<file path="src/rtl/avoid_sequencer_pkg.sv">
// avoid_sequencer_pkg: shared motor codes, state encoding and parameter defaults for the avoidance sequencer
package avoid_sequencer_pkg;
  localparam int DEB_N_DEF     = 3;
  localparam int STOP_T_DEF    = 2;
  localparam int TURN_T_DEF    = 4;
  localparam int PASS_T_DEF    = 5;
  localparam int MAX_RETRY_DEF = 2;
  localparam int TW            = 8;
  localparam logic [1:0] D_STOP  = 2'b00;
  localparam logic [1:0] D_FWD   = 2'b01;
  localparam logic [1:0] D_LEFT  = 2'b10;
  localparam logic [1:0] D_RIGHT = 2'b11;
  typedef enum logic [2:0] {TRACK, STOP, TURN, PASS, FAULT} state_t;
endpackage

</file>
<file path="src/rtl/avoid_timer.sv">
// avoid_timer: tick-enabled counter with clear and saturation at lim
// Ports: clk, rst (sync active-low), clr (clear, wins over inc), inc (count enable),
//        lim (terminal value), hit (count is at lim, or reaches it on this edge)
module avoid_timer
  import avoid_sequencer_pkg::*;
(
  input  logic          clk,
  input  logic          rst,
  input  logic          clr,
  input  logic          inc,
  input  logic [TW-1:0] lim,
  output logic          hit
);
  logic [TW-1:0] cnt;
  // hit looks one edge ahead so the phase ends on the tick that reaches lim
  assign hit = (cnt == lim) | (inc & (cnt == lim - 1'b1));
  always_ff @(posedge clk)
    if (!rst || clr) cnt <= '0;
    else if (inc && cnt != lim) cnt <= cnt + 1'b1;
endmodule

</file>
<file path="src/rtl/avoid_sequencer.sv">
// avoid_sequencer: obstacle-avoidance state machine overriding the tracking motor command
// Ports: clk, rst (sync active-low), led0/led1 (left/right obstacle sensors),
//        flag1 (avoidance enable), tick (timebase strobe), dianji0 (tracking command),
//        dianji (motor command), led2 (tracking), led3 (avoiding/fault), busy (not tracking)
module avoid_sequencer
  import avoid_sequencer_pkg::*;
#(
  parameter int DEB_N     = DEB_N_DEF,
  parameter int STOP_T    = STOP_T_DEF,
  parameter int TURN_T    = TURN_T_DEF,
  parameter int PASS_T    = PASS_T_DEF,
  parameter int MAX_RETRY = MAX_RETRY_DEF
) (
  input  logic       clk,
  input  logic       rst,
  input  logic       led0,
  input  logic       led1,
  input  logic       flag1,
  input  logic       tick,
  input  logic [1:0] dianji0,
  output logic [1:0] dianji,
  output logic       led2,
  output logic       led3,
  output logic       busy
);
  state_t state, nxt;
  logic obs, deb_hit, ph_hit, deb_inc, deb_clr, ph_clr, in_phase;
  logic [3:0] retry;
  logic [1:0] dir, dianji_d;
  logic [TW-1:0] ph_lim;
  assign obs      = led0 | led1;
  assign in_phase = (state == STOP) | (state == TURN) | (state == PASS);
  // one counter serves as obstacle debounce in TRACK and as clear counter in FAULT
  assign deb_inc  = tick & ((state == FAULT) ? ~obs : obs);
  assign deb_clr  = ((state == FAULT) ? obs : ~obs) | ~flag1 | in_phase | (nxt != state);
  assign ph_clr   = ~in_phase | (nxt != state);
  assign ph_lim   = (state == STOP) ? TW'(STOP_T) : (state == TURN) ? TW'(TURN_T) : TW'(PASS_T);
  avoid_timer u_deb (.clk(clk), .rst(rst), .clr(deb_clr), .inc(deb_inc), .lim(TW'(DEB_N)), .hit(deb_hit));
  avoid_timer u_ph  (.clk(clk), .rst(rst), .clr(ph_clr),  .inc(tick),    .lim(ph_lim),      .hit(ph_hit));
  always_ff @(posedge clk)
    if (!rst) state <= TRACK;
    else state <= nxt;
  always_comb begin
    nxt = state;
    if (state == TRACK) nxt = (flag1 && deb_hit) ? STOP : TRACK;
    else if (!flag1) nxt = TRACK;
    else if (state == STOP) nxt = ph_hit ? TURN : STOP;
    else if (state == TURN) nxt = ph_hit ? PASS : TURN;
    else if (state == PASS) nxt = !ph_hit ? PASS : !obs ? TRACK : (int'(retry) < MAX_RETRY) ? STOP : FAULT;
    else nxt = deb_hit ? TRACK : FAULT;
  end
  always_comb begin
    dianji_d = (nxt == TRACK) ? dianji0 : (nxt == TURN) ? dir : (nxt == PASS) ? D_FWD : D_STOP;
  end
  always_ff @(posedge clk)
    if (!rst) begin
      dianji <= D_STOP;
      led2   <= 1'b0;
      led3   <= 1'b0;
      busy   <= 1'b0;
      dir    <= D_RIGHT;
      retry  <= '0;
    end else begin
      dianji <= dianji_d;
      led2   <= nxt == TRACK;
      led3   <= nxt != TRACK;
      busy   <= nxt != TRACK;
      dir    <= (nxt == STOP && state != STOP) ? ((led1 && !led0) ? D_LEFT : D_RIGHT) : dir;
      retry  <= (nxt == STOP && state == PASS) ? retry + 1'b1 : ((nxt == STOP && state == TRACK) || !flag1) ? 4'd0 : retry;
    end
endmodule
</file>
<file path="config.mk">
export PLATFORM = ihp-sg13g2
export DESIGN_NAME = avoid_sequencer
export DESIGN_NICKNAME = d
export VERILOG_FILES = /design/src/rtl/avoid_sequencer_pkg.sv /design/src/rtl/avoid_timer.sv /design/src/rtl/avoid_sequencer.sv
export SDC_FILE = /design/constraint.sdc
export NUM_CORES = 1
export LEC_CHECK = 0
export BUFFER_PORTS_ARGS = -buffer_cell sg13g2_buf_4
export CORE_UTILIZATION = 61
export CTS_BUF_LIST = sg13g2_buf_8 sg13g2_buf_16
export CTS_CLUSTER_SIZE = 8
export DETAILED_ROUTE_END_ITERATION = 10
export PLACE_DENSITY = 0.8
export SETUP_SLACK_MARGIN = 0.1
export SLEW_MARGIN = 20
export SYNTH_ARGS = -nofsm -noshare
export SYNTH_HDL_FRONTEND = slang
export SYNTH_HIERARCHICAL = 1
export SYNTH_SLANG_ARGS = --single-unit
</file>
<file path="constraint.sdc">
create_clock -name clk -period 2.82 [get_ports clk]
set_input_delay 0.282 -clock clk [delete_from_list [all_inputs] [get_ports clk]]
set_output_delay 0.282 -clock clk [all_outputs]
set_load 0.02 [all_outputs]
</file>
**Word-level counts from Yosys, hierarchy flattened**

Cells that the tools add are included.

- Register bits after elaboration: 29
- Input port bits: 8
- Output and inout bits: 5
- Word-level logic and storage cells: 82

- Equality and inequality tests: 15
- $lt $le $gt $ge: 1
- Add/sub/neg operators: 4
- Reduce and logical (&&, ||, !) cells: 17
- Bitwise logic cells: 15
- Mux-type cells: 22

Operator list:

| operator | count |
|---|---|
| 3-bit two-way mux | 10 |
| 8-bit by 1-bit adder with 8-bit output (second input constant) | 2 |
| 8-bit by 2-bit == test with 1-bit output (second input constant) | 2 |
| 3-bit by 2-bit == test with 1-bit output (second input constant) | 4 |
| 1-bit OR | 9 |
| 8-bit by 3-bit == test with 1-bit output | 1 |
| 8-bit == test | 1 |
| 4-bit two-way mux | 2 |
| 8-bit by 2-bit != test with 1-bit output (second input constant) | 1 |
| 8-bit by 3-bit != test with 1-bit output | 1 |
| 1-bit logical AND | 7 |
| 1-bit two-way mux | 7 |
| 3-bit by 1-bit == test with 1-bit output (second input constant) | 2 |
| 3-bit zero test | 2 |
| 2-bit two-way mux | 3 |
| 4-bit by 1-bit adder with 4-bit output (second input constant) | 1 |
| 4-bit by 2-bit < comparator with 1-bit output (second input constant) | 1 |
| 3-bit by 1-bit subtractor with 4-bit output (second input constant) | 1 |
| 1-bit AND | 3 |
| 3-bit == test (second input constant) | 1 |
| 1-bit zero test | 3 |
| 1-bit logical OR | 3 |
| 3-bit by 1-bit != test with 1-bit output (second input constant) | 1 |
| 3-bit != test | 1 |
| 3 further kinds | 5 |

**Logic depth before layout (Yosys ltp)**

Gate-level depths: netlist of the first run.

- Depth in word-level cells: 18
- Mapped depth: 18
- Mapped depth without buffers: 17

**Cells and area by module**

The synthesis of the first run kept the hierarchy.

By module, submodules not included:

| module | area each (um2) | sequential area each (um2) | cells an instance | times used |
|---|---|---|---|---|
| avoid_timer | 1,228.3 | 391.9 | 88 | 2 |
| avoid_sequencer | 1,310.0 | 489.9 | 92 | 1 |

**Worst setup path before layout of the first run**

OpenSTA, ideal clock, no wires.

- Path kind: reg-to-reg
- From: register state[0]
- To: register u_ph.cnt[4]
- Data required time: 2.701 ns
- Arrival: 2.124 ns
- Stages on the path, launching flop included: 18
- Setup time: 0.119 ns
- Buffers on the path: 1
- Slack: 0.577 ns
- Clock period less this slack: 2.243 ns
- Cells stage by stage: dfrbpq_1 buf_4 nor2b_1 o21ai_1 nor4_1 xnor2_1 or3_1 a22oi_1 a21o_1 nand2b_1 nor2_1 a21oi_1 a221oi_1 inv_1 nand2b_1 nor2_1 nand3_1 nand2b_1

- Cells in the longest elaborated chain, start to end: 16
- Elaborated cells on any way between the ends: 35
- Those cells by class: 1 x add/sub; 8 x eq/ne; 13 x mux; 9 x bitwise; 4 x reduce/logical

RTL lines:

| item | RTL line | RTL |
|---|---|---|
| start: declaration | avoid_sequencer.sv:26 | `state_t state, nxt;` |
| start signal: assignment | avoid_sequencer.sv:42 | `else state <= nxt;` |
| 3-bit by 2-bit == test with 1-bit output | avoid_sequencer.sv:37 | `assign ph_lim = (state == STOP) ? TW'(STOP_T) : (state == TURN) ? TW'(TURN_T) : TW'(PASS_T);` |
| 1-bit two-way mux | avoid_sequencer.sv:37 |  |
| 3-bit two-way mux (*) | avoid_sequencer.sv:37 |  |
| net ph_lim[0] | avoid_sequencer.sv:30 | `logic [TW-1:0] ph_lim;` |
| 3-bit by 1-bit subtractor with 4-bit output | avoid_timer.sv:16 | `assign hit = (cnt == lim) \| (inc & (cnt == lim - 1'b1));` |
| 8-bit == test | avoid_timer.sv:16 |  |
| 1-bit AND | avoid_timer.sv:16 |  |
| 1-bit OR (*) | avoid_timer.sv:16 |  |
| net ph_hit | avoid_sequencer.sv:27 | `logic obs, deb_hit, ph_hit, deb_inc, deb_clr, ph_clr, in_phase;` |
| (+2 left out) | -- |  |
| 3-bit two-way mux | avoid_sequencer.sv:48 | `else if (state == TURN) nxt = ph_hit ? PASS : TURN;` |
| 3-bit two-way mux (*) | avoid_sequencer.sv:47 | `else if (state == STOP) nxt = ph_hit ? TURN : STOP;` |
| 3-bit two-way mux (*) | avoid_sequencer.sv:46 | `else if (!flag1) nxt = TRACK;` |
| 3-bit two-way mux (*) | avoid_sequencer.sv:45 | `if (state == TRACK) nxt = (flag1 && deb_hit) ? STOP : TRACK;` |
| 3-bit != test (*) | avoid_sequencer.sv:36 | `assign ph_clr = ~in_phase \| (nxt != state);` |
| 1-bit OR (*) | avoid_sequencer.sv:36 |  |
| net ph_clr | avoid_sequencer.sv:27 |  |
| 1-bit logical OR (*) | avoid_timer.sv:18 | `if (!rst \|\| clr) cnt <= '0;` |
| end signal: assignment | avoid_timer.sv:19 | `else if (inc && cnt != lim) cnt <= cnt + 1'b1;` |
| end: declaration | avoid_timer.sv:14 | `logic [TW-1:0] cnt;` |

Mark *: on every way through the listed nets, which the timed path passes. The rest lies on a longest branch.
A chain may end at the register's enable or synchronous reset.

**Worst setup path after layout of the first run**

Same ends and word-level chain as after synthesis.

==> results of run 1 <==
-- how the worst max path moves through the flow --
stage	start	endpoint	slack, ns	depth (start not counted)
after floorplan	state[0]$_SDFF_PN0_	u_ph/cnt[4]$_SDFFE_PP0P_	0.58	17
after CTS	state[0]$_SDFF_PN0_	u_ph/cnt[4]$_SDFFE_PP0P_	0.42	16
final	state[0]$_SDFF_PN0_	u_ph/cnt[4]$_SDFFE_PP0P_	0.40	16
after global routing	state[0]$_SDFF_PN0_	u_ph/cnt[4]$_SDFFE_PP0P_	0.17	16
after detailed placement	state[0]$_SDFF_PN0_	u_ph/cnt[4]$_SDFFE_PP0P_	0.43	16
after global placement	state[1]$_SDFF_PN0_	u_ph/cnt[4]$_SDFFE_PP0P_	0.51	16
-- cells by family (layout without fill, tap and decap cells) --
group | Yosys count | after routing | synth area share
flip-flops | 26 | 26 | 0.338
XOR/XNOR | 31 | 31 | 0.119
other | 4 | 69 | 0.00771
AND/OR/NAND/NOR | 128 | 128 | 0.318
multiplexers | 4 | 4 | 0.0193
buffers and inverters | 21 | 41 | 0.0487
AO/OA/AOI/OAI | 54 | 54 | 0.148
-- cell usage in the layout, fill, tap and decap left out --
cell and instances:
a22oi_1 3, nand3b_1 1, nor2b_1 9, buf_4 12, and3_1 3, tiehi 39
nor2b_2 1, inv_1 19, o21ai_1 16, buf_8 5, nand4_1 3, a221oi_1 2
nand2b_1 13, nor2_1 30, nor4_1 6, tielo 30, xnor2_1 13, xor2_1 18
a21oi_2 5, nor2_2 1, dfrbpq_1 26, nand2b_2 1, buf_1 5, a21oi_1 21
mux2_1 4, or2_1 5, a21o_1 7, nor3_1 5, nor4_2 6, and2_1 8
or3_1 4, nand3_1 10, nand2_1 22
-- routing by layer --
layer | routed length [microns] | vias to the layer above | GRT usage | part of all wire
Metal1 | - | 1028 | - | -
Metal2 | 3230 | 751 | 0.168 | 0.58
Metal5 | 0 | - | 0 | 0
Metal4 | 164 | 0 | 0 | 0.029
Metal3 | 2190 | 33 | 0.0956 | 0.39
-- stage by stage --
| step | hold WS (ns) | util | cell area (sq um) | worst slack [ns] |
|---|---|---|---|---|
| 2_1_floorplan | 0.291 | - | 4240 | 0.577 |
| 3_3_place_gp | 0.311 | 0.737 | 4360 | 0.506 |
| 3_5_place_dp | 0.316 | 0.737 | 4360 | 0.427 |
| 4_1_cts | 0.300 | 0.759 | 4490 | 0.419 |
| 5_1_grt | 0.300 | 0.759 | 4490 | 0.166 |
| 6_report | 0.306 | 0.759 | 4490 | 0.397 |
-- critical path: stages, from the launching register on --
cell and delay (ns):
dfrbpq_1 0.22, nor2b_1 0.16, o21ai_1 0.21, nor4_1 0.36, xnor2_1 0.16, or3_1 0.11
a22oi_1 0.05, a21o_1 0.18, nand2b_1 0.14, nor2_1 0.07, a21oi_1 0.04, a221oi_1 0.13
inv_1 0.07, nand2b_1 0.16, nor2_1 0.11, nand3_1 0.10, nand2b_1 0.04
-- power breakdown --
group	switching, mW	internal, mW	total, mW
clock	0.0903	0.133	0.223
sequential	0.00115	0.500	0.501
combinational	0.0340	0.0229	0.0569
-- registers in the layout (all words and copies together) (netlist names) --
register	cells
u_deb/cnt	8
u_ph/cnt	8
state	3
dianji	2
retry	2
busy	1
dir	1
led2	1
-- cell type report --
cell class | count | area, sq um | area share
clock inverter | 2 | 10.9 | 0.00243
inverter | 17 | 92.5 | 0.0206
tie | 69 | 501 | 0.112
multi-input combinational | 217 | 2280 | 0.508
clock buffer | 5 | 118 | 0.0263
sequential | 26 | 1270 | 0.284
timing repair buffer | 17 | 210 | 0.0469
==> flow_summary.json, run 1 <==
{
  "run_status": "finished clean",
  "r2r_start": "state[0]$_SDFF_PN0_",
  "ff2ff_path_depth": 16,
  "via_per_inst": 5.13,
  "cts.root.buffer_cell": "buf_8",
  "cts.repair_timing.setup_buffer_count": 0,
  "pwr_density_cell_mw_per_mm2": 174,
  "total_via_count_after_detailed_routing": 1812,
  "cts_num_sinks": 26,
  "synth_area_sq_mm": 0.00377,
  "fill_cells": 276,
  "setup_tns_ns": 0,
  "cts_tree": "built",
  "hold-path-endpoint": "dir[0]$_SDFFE_PN1P_",
  "worst_setup_path_start_kind": "flop",
  "worstHoldPathType": "in2reg",
  "drt-wirelength-per-cell_microns": 15.8,
  "grt_remaining_overflow": 0,
  "hold_depth": 2,
  "largest_driver_fanout_on_the_critical_path": 7,
  "final_setup_violations": 0,
  "clk_latency_ns": 0.14,
  "timing.rr.end": "u_ph/cnt[4]$_SDFFE_PP0P_",
  "dp_hpwl_microns": 4450,
  "post_cts_resized": 0,
  "die_h_microns": 114,
  "timing.reg2reg.setup_slack_ns": 0.40,
  "endpoint_kind": "flop",
  "synth_ff_type": "dfrbpq_1",
  "grtUsageTotal": 0.0638,
  "routed_wl_microns": 5580,
  "synth_commonest_cells": "nor2_1, dfrbpq_1, nand2_1",
  "post-synth-top-count-cell": "nor2_1",
  "yosysSeqAreaShare": 0.338,
  "timing.critical_path.required_ns": 2.85,
  "final_layout_size_suffix_gt1_frac": 0.0878,
  "post-synth-top-area-cell": "dfrbpq_1",
  "leakage_nw": 109,
  "netlist_top_cells_area": "dfrbpq_1, xor2_1, nor2_1",
  "final-hold-violation-count": 0,
  "worst_setup_hold_path_clk_slew_ns": 0.03,
  "numPlacedInstances": 346,
  "synth.yosys.warnings": 5,
  "fin_worst_skew_ns": 0.00395,
  "cts_inserted_buffers": 5,
  "netlist.area_leader.share": 0.338,
  "synth_cell_types": 34,
  "cts_hold_buf": 0,
  "drt_iter0_drc": 122,
  "maxSlewViolCount": 0,
  "tapcell_cnt": 0,
  "port_buffers": 12,
  "critical_path_arrival_ns": 2.45,
  "grt_antenna_before_repair": 0,
  "postSynthRegisterBits": 26,
  "final.min_clock_period_ns": 2.42,
  "postRouteAntennaNets": 0,
  "max_cap_viol": 0,
  "firstDrtPassIters": 4,
  "num_io_pins": 13,
  "final_wtd_congestion": 0.474,
  "maximum_number_of_pins_on_one_net_before_global_route_repair": 9,
  "largest_buffer_count_on_any_clock_path": 2,
  "die_width_microns": 114,
  "grt_pass1_vias": 1810,
  "areaGrowthSynthToFinish_pct": 19.1,
  "design.final.nets": 361,
  "row_count": 20,
  "start_util": 0.637,
  "grt_pass1_wl_microns": 9570,
  "core_box_area_sq_mm": 0.00591,
  "avgSynthCellArea_sq_um": 14.1,
  "htreeDepth": 2,
  "setup_cp_type": "reg2reg",
  "tightestPinTransition_ns": 0.341,
  "netlist_instances": 268,
  "die_area_sq_mm": 0.0129,
  "timing.hold.worst.start": "rst",
  "maxSlewHeadroom": 0.864,
  "total_power_draw_mw": 0.781,
  "final_cells": 353,
  "unrepaired_setup_endpoints_after_global_routing": "no",
  "ir_worst_vdd_mv": 3.98,
  "max_freq_ghz": 0.413,
  "drv_fanout": 0,
  "finalCritPeriodShare": 0.859,
  "antenna_cells_inserted": 0,
  "remaining_drc_errors": 0
}
No activity file was read; power rests on OpenSTA's default activity.
==> inputs of run 2 (changes only) <==
--- a/config.mk
+++ b/config.mk
@@ -6,11 +6,11 @@
 export NUM_CORES = 1
 export LEC_CHECK = 0
 export BUFFER_PORTS_ARGS = -buffer_cell sg13g2_buf_4
-export CORE_UTILIZATION = 61
+export CORE_UTILIZATION = 64
 export CTS_BUF_LIST = sg13g2_buf_8 sg13g2_buf_16
 export CTS_CLUSTER_SIZE = 8
 export DETAILED_ROUTE_END_ITERATION = 10
-export PLACE_DENSITY = 0.8
+export PLACE_DENSITY = 0.84
 export SETUP_SLACK_MARGIN = 0.1
 export SLEW_MARGIN = 20
 export SYNTH_ARGS = -nofsm -noshare
==> constraint.sdc (replaced) <==
create_clock -name clk -period 2.85 [get_ports clk]
set_input_delay 0.285 -clock clk [delete_from_list [all_inputs] [get_ports clk]]
set_output_delay 0.285 -clock clk [all_outputs]
set_load 0.02 [all_outputs]
==> flow_summary.json, run 2 (synthesized netlist as in run 1, its figures left out) <==
{
  "preCtsSetupSlack_ns": 0.341,
  "placed_area_sq_mm": 0.00436,
  "worst_setup_hold_path_clk_slew_ns": 0.03,
  "remaining_drc_errors": 0,
  "layout_commonest_cell": "tiehi",
  "dp_hpwl_microns": 4850,
  "areaGrowthSynthToFinish_pct": 20.1,
  "finalCritPeriodShare": 0.869,
  "row_count": 19,
  "fill_cells": 247,
  "routed_wl_microns": 6150,
  "start_util": 0.687,
  "clk_latency_ns": 0.14,
  "maxSlewHeadroom": 0.866,
  "largest_driver_fanout_on_the_critical_path": 8,
  "fin_worst_skew_ns": 0.00307,
  "cts_num_sinks": 26,
  "die_h_microns": 112,
  "grt_pass1_wl_microns": 10200,
  "design.final.nets": 364,
  "largest_buffer_count_on_any_clock_path": 2,
  "cts_inserted_buffers": 5,
  "final.min_clock_period_ns": 2.48,
  "postRouteAntennaNets": 0,
  "r2r_start": "state[0]$_SDFF_PN0_",
  "final-hold-violation-count": 0,
  "commonest_non_fill_non_tap_cells_in_the_layout": "tiehi, nor2_1, tielo, dfrbpq_1",
  "drt-wirelength-per-cell_microns": 17.3,
  "cts.root.buffer_cell": "buf_8",
  "final_layout_size_suffix_gt1_frac": 0.0955,
  "run_status": "finished clean",
  "grtUsageTotal": 0.0722,
  "grt_antenna_before_repair": 0,
  "htreeDepth": 2,
  "tapcell_cnt": 0,
  "final_setup_violations": 0,
  "tightestPinTransition_ns": 0.336,
  "maximum_number_of_pins_on_one_net_before_global_route_repair": 9,
  "timing.critical_path.required_ns": 2.88,
  "setup_tns_ns": 0,
  "worstHoldPathType": "in2reg",
  "final_design_area_no_fill_sq_mm": 0.00453,
  "num_io_pins": 13,
  "total_via_count_after_detailed_routing": 1807,
  "drt_iter0_drc": 115,
  "die_width_microns": 112,
  "grt_remaining_overflow": 0,
  "max_cap_viol": 0,
  "setup_ws_ns": 0.373,
  "core_box_area_sq_mm": 0.00548,
  "biggestRegsByFlops": "u_deb/cnt (8), u_ph/cnt (8), state (3)",
  "final_wtd_congestion": 0.468,
  "leakage_nw": 78.5,
  "timing.hold.worst.start": "dianji0[0]",
  "setup_cp_type": "reg2reg",
  "grt_pass1_vias": 1822,
  "critical_path_arrival_ns": 2.51,
  "endpoint_kind": "flop",
  "pwr_density_cell_mw_per_mm2": 171,
  "die_area_sq_mm": 0.0125,
  "antenna_cells_inserted": 0,
  "crit_start": "state[0]$_SDFF_PN0_",
  "routedLengthmetal2_microns": 3790,
  "timing.reg2reg.setup_slack_ns": 0.37,
  "detailroute.wirelength.metal4_microns": 158,
  "max_freq_ghz": 0.404,
  "unrepaired_setup_endpoints_after_global_routing": "no",
  "metal3RoutedLength_microns": 2200,
  "port_buffers": 12,
  "firstDrtPassIters": 4,
  "total_power_draw_mw": 0.773,
  "worst_setup_path_start_kind": "flop",
  "drv_fanout": 0,
  "maxSlewViolCount": 0,
  "ir_worst_vdd_mv": 2.56,
  "via_per_inst": 5.08,
  "cts_tree": "built"
}
-- run 2: cell types whose count changed in the layout (fill, tap and decap cells not counted) --
cell     change
nand2_2      +1
nor4_1       -1
nor4_2       +1
buf_1        +2
buf_2        +1
nand2_1      -1
-- run 2: per-stage QoR --
stage	hold WS [ns]	cells	util
after detailed placement	0.323	346	0.795
after floorplan	0.291	333	-
final	0.312	356	0.826
after global placement	0.308	346	0.795
after global routing	0.309	356	0.826
after CTS	0.307	353	0.819
-- run 2: worst max-delay path: stages, from the launching register on --
cell	delay (ns)
dfrbpq_1	0.23
nor2b_1	0.19
nand2_2	0.13
inv_1	0.14
xor2_1	0.23
o21ai_1	0.13
a21oi_1	0.10
nor4_1	0.07
a21o_1	0.16
nand2_1	0.11
nand3_1	0.11
a221oi_1	0.20
inv_1	0.07
nand2b_1	0.10
buf_1	0.15
nor2_1	0.08
nand3_1	0.09
nand2b_1	0.04
-- run 2: layout make-up --
class                   instances  area (sq um)  area share
multi-input cells             217          2300       0.507
tie cells                      69           501       0.111
clock buffers                   5           118      0.0261
repair buffers                 20           234      0.0517
inverters                      17          92.5      0.0204
clock inverters                 2          10.9     0.00241
flip-flops and latches         26          1270       0.281
-- run 2: worst paths after layout --
check | end | cells past startpoint
max | u_ph/cnt[4]$_SDFFE_PP0P_ | 17
min | dianji[0]$_SDFF_PN0_ | 3
max reg2reg | u_ph/cnt[4]$_SDFFE_PP0P_ | 17
min reg2reg | retry[0]$_SDFFE_PN0P_ | 2
-- run 2: routing by layer --
metal / up-vias / share of wire / track usage
Metal5: - / 0 / 0
Metal4: 0 / 0.026 / 0
Metal3: 35 / 0.36 / 0.0984
Metal2: 740 / 0.62 / 0.204
Metal1: 1032 / - / -
-- run 2: where the power goes --
part	internal (mW)	switching (mW)	total [mW]
Sequential	0.494	0.00122	0.496
Combinational	0.0227	0.0344	0.0571
Clock	0.132	0.0887	0.220
-- run 2: repair_timing --
item | CTS | global route
setup buffers | 0 | 3
setup endpoints to repair | 0 | 7
resized for setup | 0 | 2
hold buffers | 0 | 0
==> inputs of run 3 (changes only) <==
--- a/config.mk
+++ b/config.mk
@@ -5,15 +5,14 @@
 export SDC_FILE = /design/constraint.sdc
 export NUM_CORES = 1
 export LEC_CHECK = 0
-export BUFFER_PORTS_ARGS = -buffer_cell sg13g2_buf_4
+export BUFFER_PORTS_ARGS = -buffer_cell sg13g2_buf_2
 export CORE_UTILIZATION = 64
 export CTS_BUF_LIST = sg13g2_buf_8 sg13g2_buf_16
 export CTS_CLUSTER_SIZE = 8
 export DETAILED_ROUTE_END_ITERATION = 10
-export PLACE_DENSITY = 0.84
+export PLACE_DENSITY = 0.86
 export SETUP_SLACK_MARGIN = 0.1
 export SLEW_MARGIN = 20
 export SYNTH_ARGS = -nofsm -noshare
 export SYNTH_HDL_FRONTEND = slang
-export SYNTH_HIERARCHICAL = 1
 export SYNTH_SLANG_ARGS = --single-unit
==> flow_summary.json, run 3 <==
{
  "run_status": "finished clean",
  "yosysSeqAreaShare": 0.436,
  "maximum_number_of_pins_on_one_net_before_global_route_repair": 9,
  "total_via_count_after_detailed_routing": 1343,
  "remaining_drc_errors": 0,
  "worst_setup_hold_path_clk_slew_ns": 0.03,
  "total_power_draw_mw": 0.737,
  "routed_wl_microns": 4580,
  "leakage_nw": 81.8,
  "timing.reg2reg.setup_slack_ns": 0.89,
  "fill_cells": 191,
  "die_h_microns": 103,
  "grt_antenna_before_repair": 0,
  "postSynthRegisterBits": 26,
  "post-synth-top-count-cell": "nor2_1",
  "placed_area_sq_mm": 0.00315,
  "final_setup_violations": 0,
  "post_cts_resized": 0,
  "dp_hpwl_microns": 3710,
  "ff2ff_path_depth": 9,
  "cts_num_sinks": 26,
  "fin_worst_skew_ns": 0.00290,
  "design.final.nets": 238,
  "cts_inserted_buffers": 5,
  "tightestPinTransition_ns": 0.307,
  "setup_ws_ns": 0.890,
  "ir_worst_vdd_mv": 2.55,
  "cts.repair_timing.setup_buffer_count": 0,
  "finalCritPeriodShare": 0.688,
  "endpoint_kind": "flop",
  "final-hold-violation-count": 0,
  "tapcell_cnt": 0,
  "grtUsageTotal": 0.0660,
  "grt_pass1_wl_microns": 7910,
  "final_layout_size_suffix_gt1_frac": 0.113,
  "critical_path_arrival_ns": 1.96,
  "layout_commonest_cell": "nor2_1",
  "post-synth-top-area-cell": "dfrbpq_1",
  "die_area_sq_mm": 0.0105,
  "worst_setup_path_start_kind": "flop",
  "clk_latency_ns": 0.14,
  "final_design_area_no_fill_sq_mm": 0.00328,
  "biggestRegsByFlops": "u_deb.cnt (8), u_ph.cnt (8), state (3)",
  "timing.critical_path.required_ns": 2.85,
  "cts_tree": "built",
  "cts.root.buffer_cell": "buf_8",
  "worstHoldPathType": "in2reg",
  "netlist_top_cells_area": "dfrbpq_1, nor2_1, xor2_1",
  "pwr_density_cell_mw_per_mm2": 225,
  "synth_area_sq_mm": 0.00292,
  "htreeDepth": 2,
  "port_buffers": 12,
  "avgSynthCellArea_sq_um": 15.5,
  "commonest_non_fill_non_tap_cells_in_the_layout": "nor2_1, dfrbpq_1, tiehi, nand2_1",
  "cts_hold_buf": 0,
  "unrepaired_setup_endpoints_after_global_routing": "no",
  "antenna_cells_inserted": 0,
  "multiInputGateArea_sq_mm": 0.00150,
  "final.min_clock_period_ns": 1.96,
  "synth_ff_type": "dfrbpq_1",
  "crit_end": "u_ph.cnt[4]$_SDFFE_PP0P_",
  "setup_tns_ns": 0,
  "via_per_inst": 5.84,
  "drv_fanout": 0,
  "grt_pass1_vias": 1383,
  "row_count": 17,
  "maxSlewHeadroom": 0.878,
  "start_util": 0.676,
  "grt_remaining_overflow": 0,
  "maxSlewViolCount": 0,
  "die_width_microns": 103,
  "max_freq_ghz": 0.510,
  "postRouteAntennaNets": 0,
  "num_io_pins": 13,
  "hold_depth": 2,
  "core_box_area_sq_mm": 0.00432,
  "final_wtd_congestion": 0.477,
  "synth_cell_types": 34,
  "largest_buffer_count_on_any_clock_path": 2,
  "synth_commonest_cells": "nor2_1, dfrbpq_1, nand2_1",
  "netlist_instances": 188,
  "areaGrowthSynthToFinish_pct": 12.2,
  "max_cap_viol": 0,
  "synth.yosys.warnings": 1,
  "netlist.area_leader.share": 0.436,
  "drt-wirelength-per-cell_microns": 19.9,
  "crit_start": "state[1]$_SDFF_PN0_",
  "timing.rr.end": "u_ph.cnt[4]$_SDFFE_PP0P_",
  "firstDrtPassIters": 4,
  "largest_driver_fanout_on_the_critical_path": 8,
  "preCtsSetupSlack_ns": 0.912,
  "drt_iter0_drc": 84,
  "r2r_start": "state[1]$_SDFF_PN0_",
  "setup_cp_type": "reg2reg",
  "seqCellArea_sq_mm": 0.00127
}
run 3: cell count changes after synthesis, sizes merged, moves of 3 or more:
cell / change
xnor2: -6
nand2b: -10
nand4: +3
xor2: -8
nor2: -3
nor4: -9
inv: -9
nand2: -9
o21ai: -6
a21oi: -20
run 3: critical path: stages, from the launching register on:
cell,delay (ns)
dfrbpq_1,0.23
buf_1,0.18
xor2_1,0.19
a21o_1,0.15
o21ai_1,0.14
o21ai_1,0.19
nand2_1,0.08
a221oi_1,0.19
nand3_1,0.33
nor2_1,0.14
run 3: worst min path at each step:
stage                               from                        end
2_1_floorplan   u_ph.cnt[7]$_SDFFE_PP0P_   u_ph.cnt[7]$_SDFFE_PP0P_
3_3_place_gp    u_ph.cnt[7]$_SDFFE_PP0P_   u_ph.cnt[7]$_SDFFE_PP0P_
3_5_place_dp   u_deb.cnt[7]$_SDFFE_PP0P_  u_deb.cnt[7]$_SDFFE_PP0P_
4_1_cts                              rst       dianji[1]$_SDFF_PN0_
5_1_grt                              rst       dianji[1]$_SDFF_PN0_
6_report                             rst       dianji[1]$_SDFF_PN0_
run 3: logic make-up (layout without fill, tap and decap cells):
logic type      Yosys count  count (layout)  synth area share
mux                       3               3            0.0193
simple gates            100             100             0.314
xor+xnor                 17              17            0.0845
other cells               1              26           0.00248
flops                    26              26             0.436
buf+inv                  14              31            0.0466
compound gates           27              27            0.0975
run 3: stage by stage:
step | std cells | hold slack, ns | util
after CTS | 230 | 0.346 | 0.759
final | 230 | 0.348 | 0.759
after global placement | 223 | 0.320 | 0.729
after global routing | 230 | 0.351 | 0.759
after detailed placement | 223 | 0.337 | 0.729
after floorplan | 213 | 0.306 | -
run 3: cell type report:
type,count,share of cell area
clock buffer,5,0.0360
timing repair buffer,16,0.0421
multi-input combinational,147,0.459
tie,26,0.0576
sequential,26,0.388
clock inverter,2,0.00332
inverter,8,0.0138
run 3: per-layer routing:
layer	vias up	part of all wire	wire (microns)	GRT usage
Metal1	720	-	-	-
Metal2	569	0.56	2560	0.184
Metal3	54	0.38	1750	0.0928
Metal4	0	0.060	276	0
Metal5	-	0	0	0
run 3: where the power goes:
part / switching [mW] / internal [mW]
Clock: 0.0837 / 0.132
Combinational: 0.0163 / 0.0101
Sequential: 0.000745 / 0.494
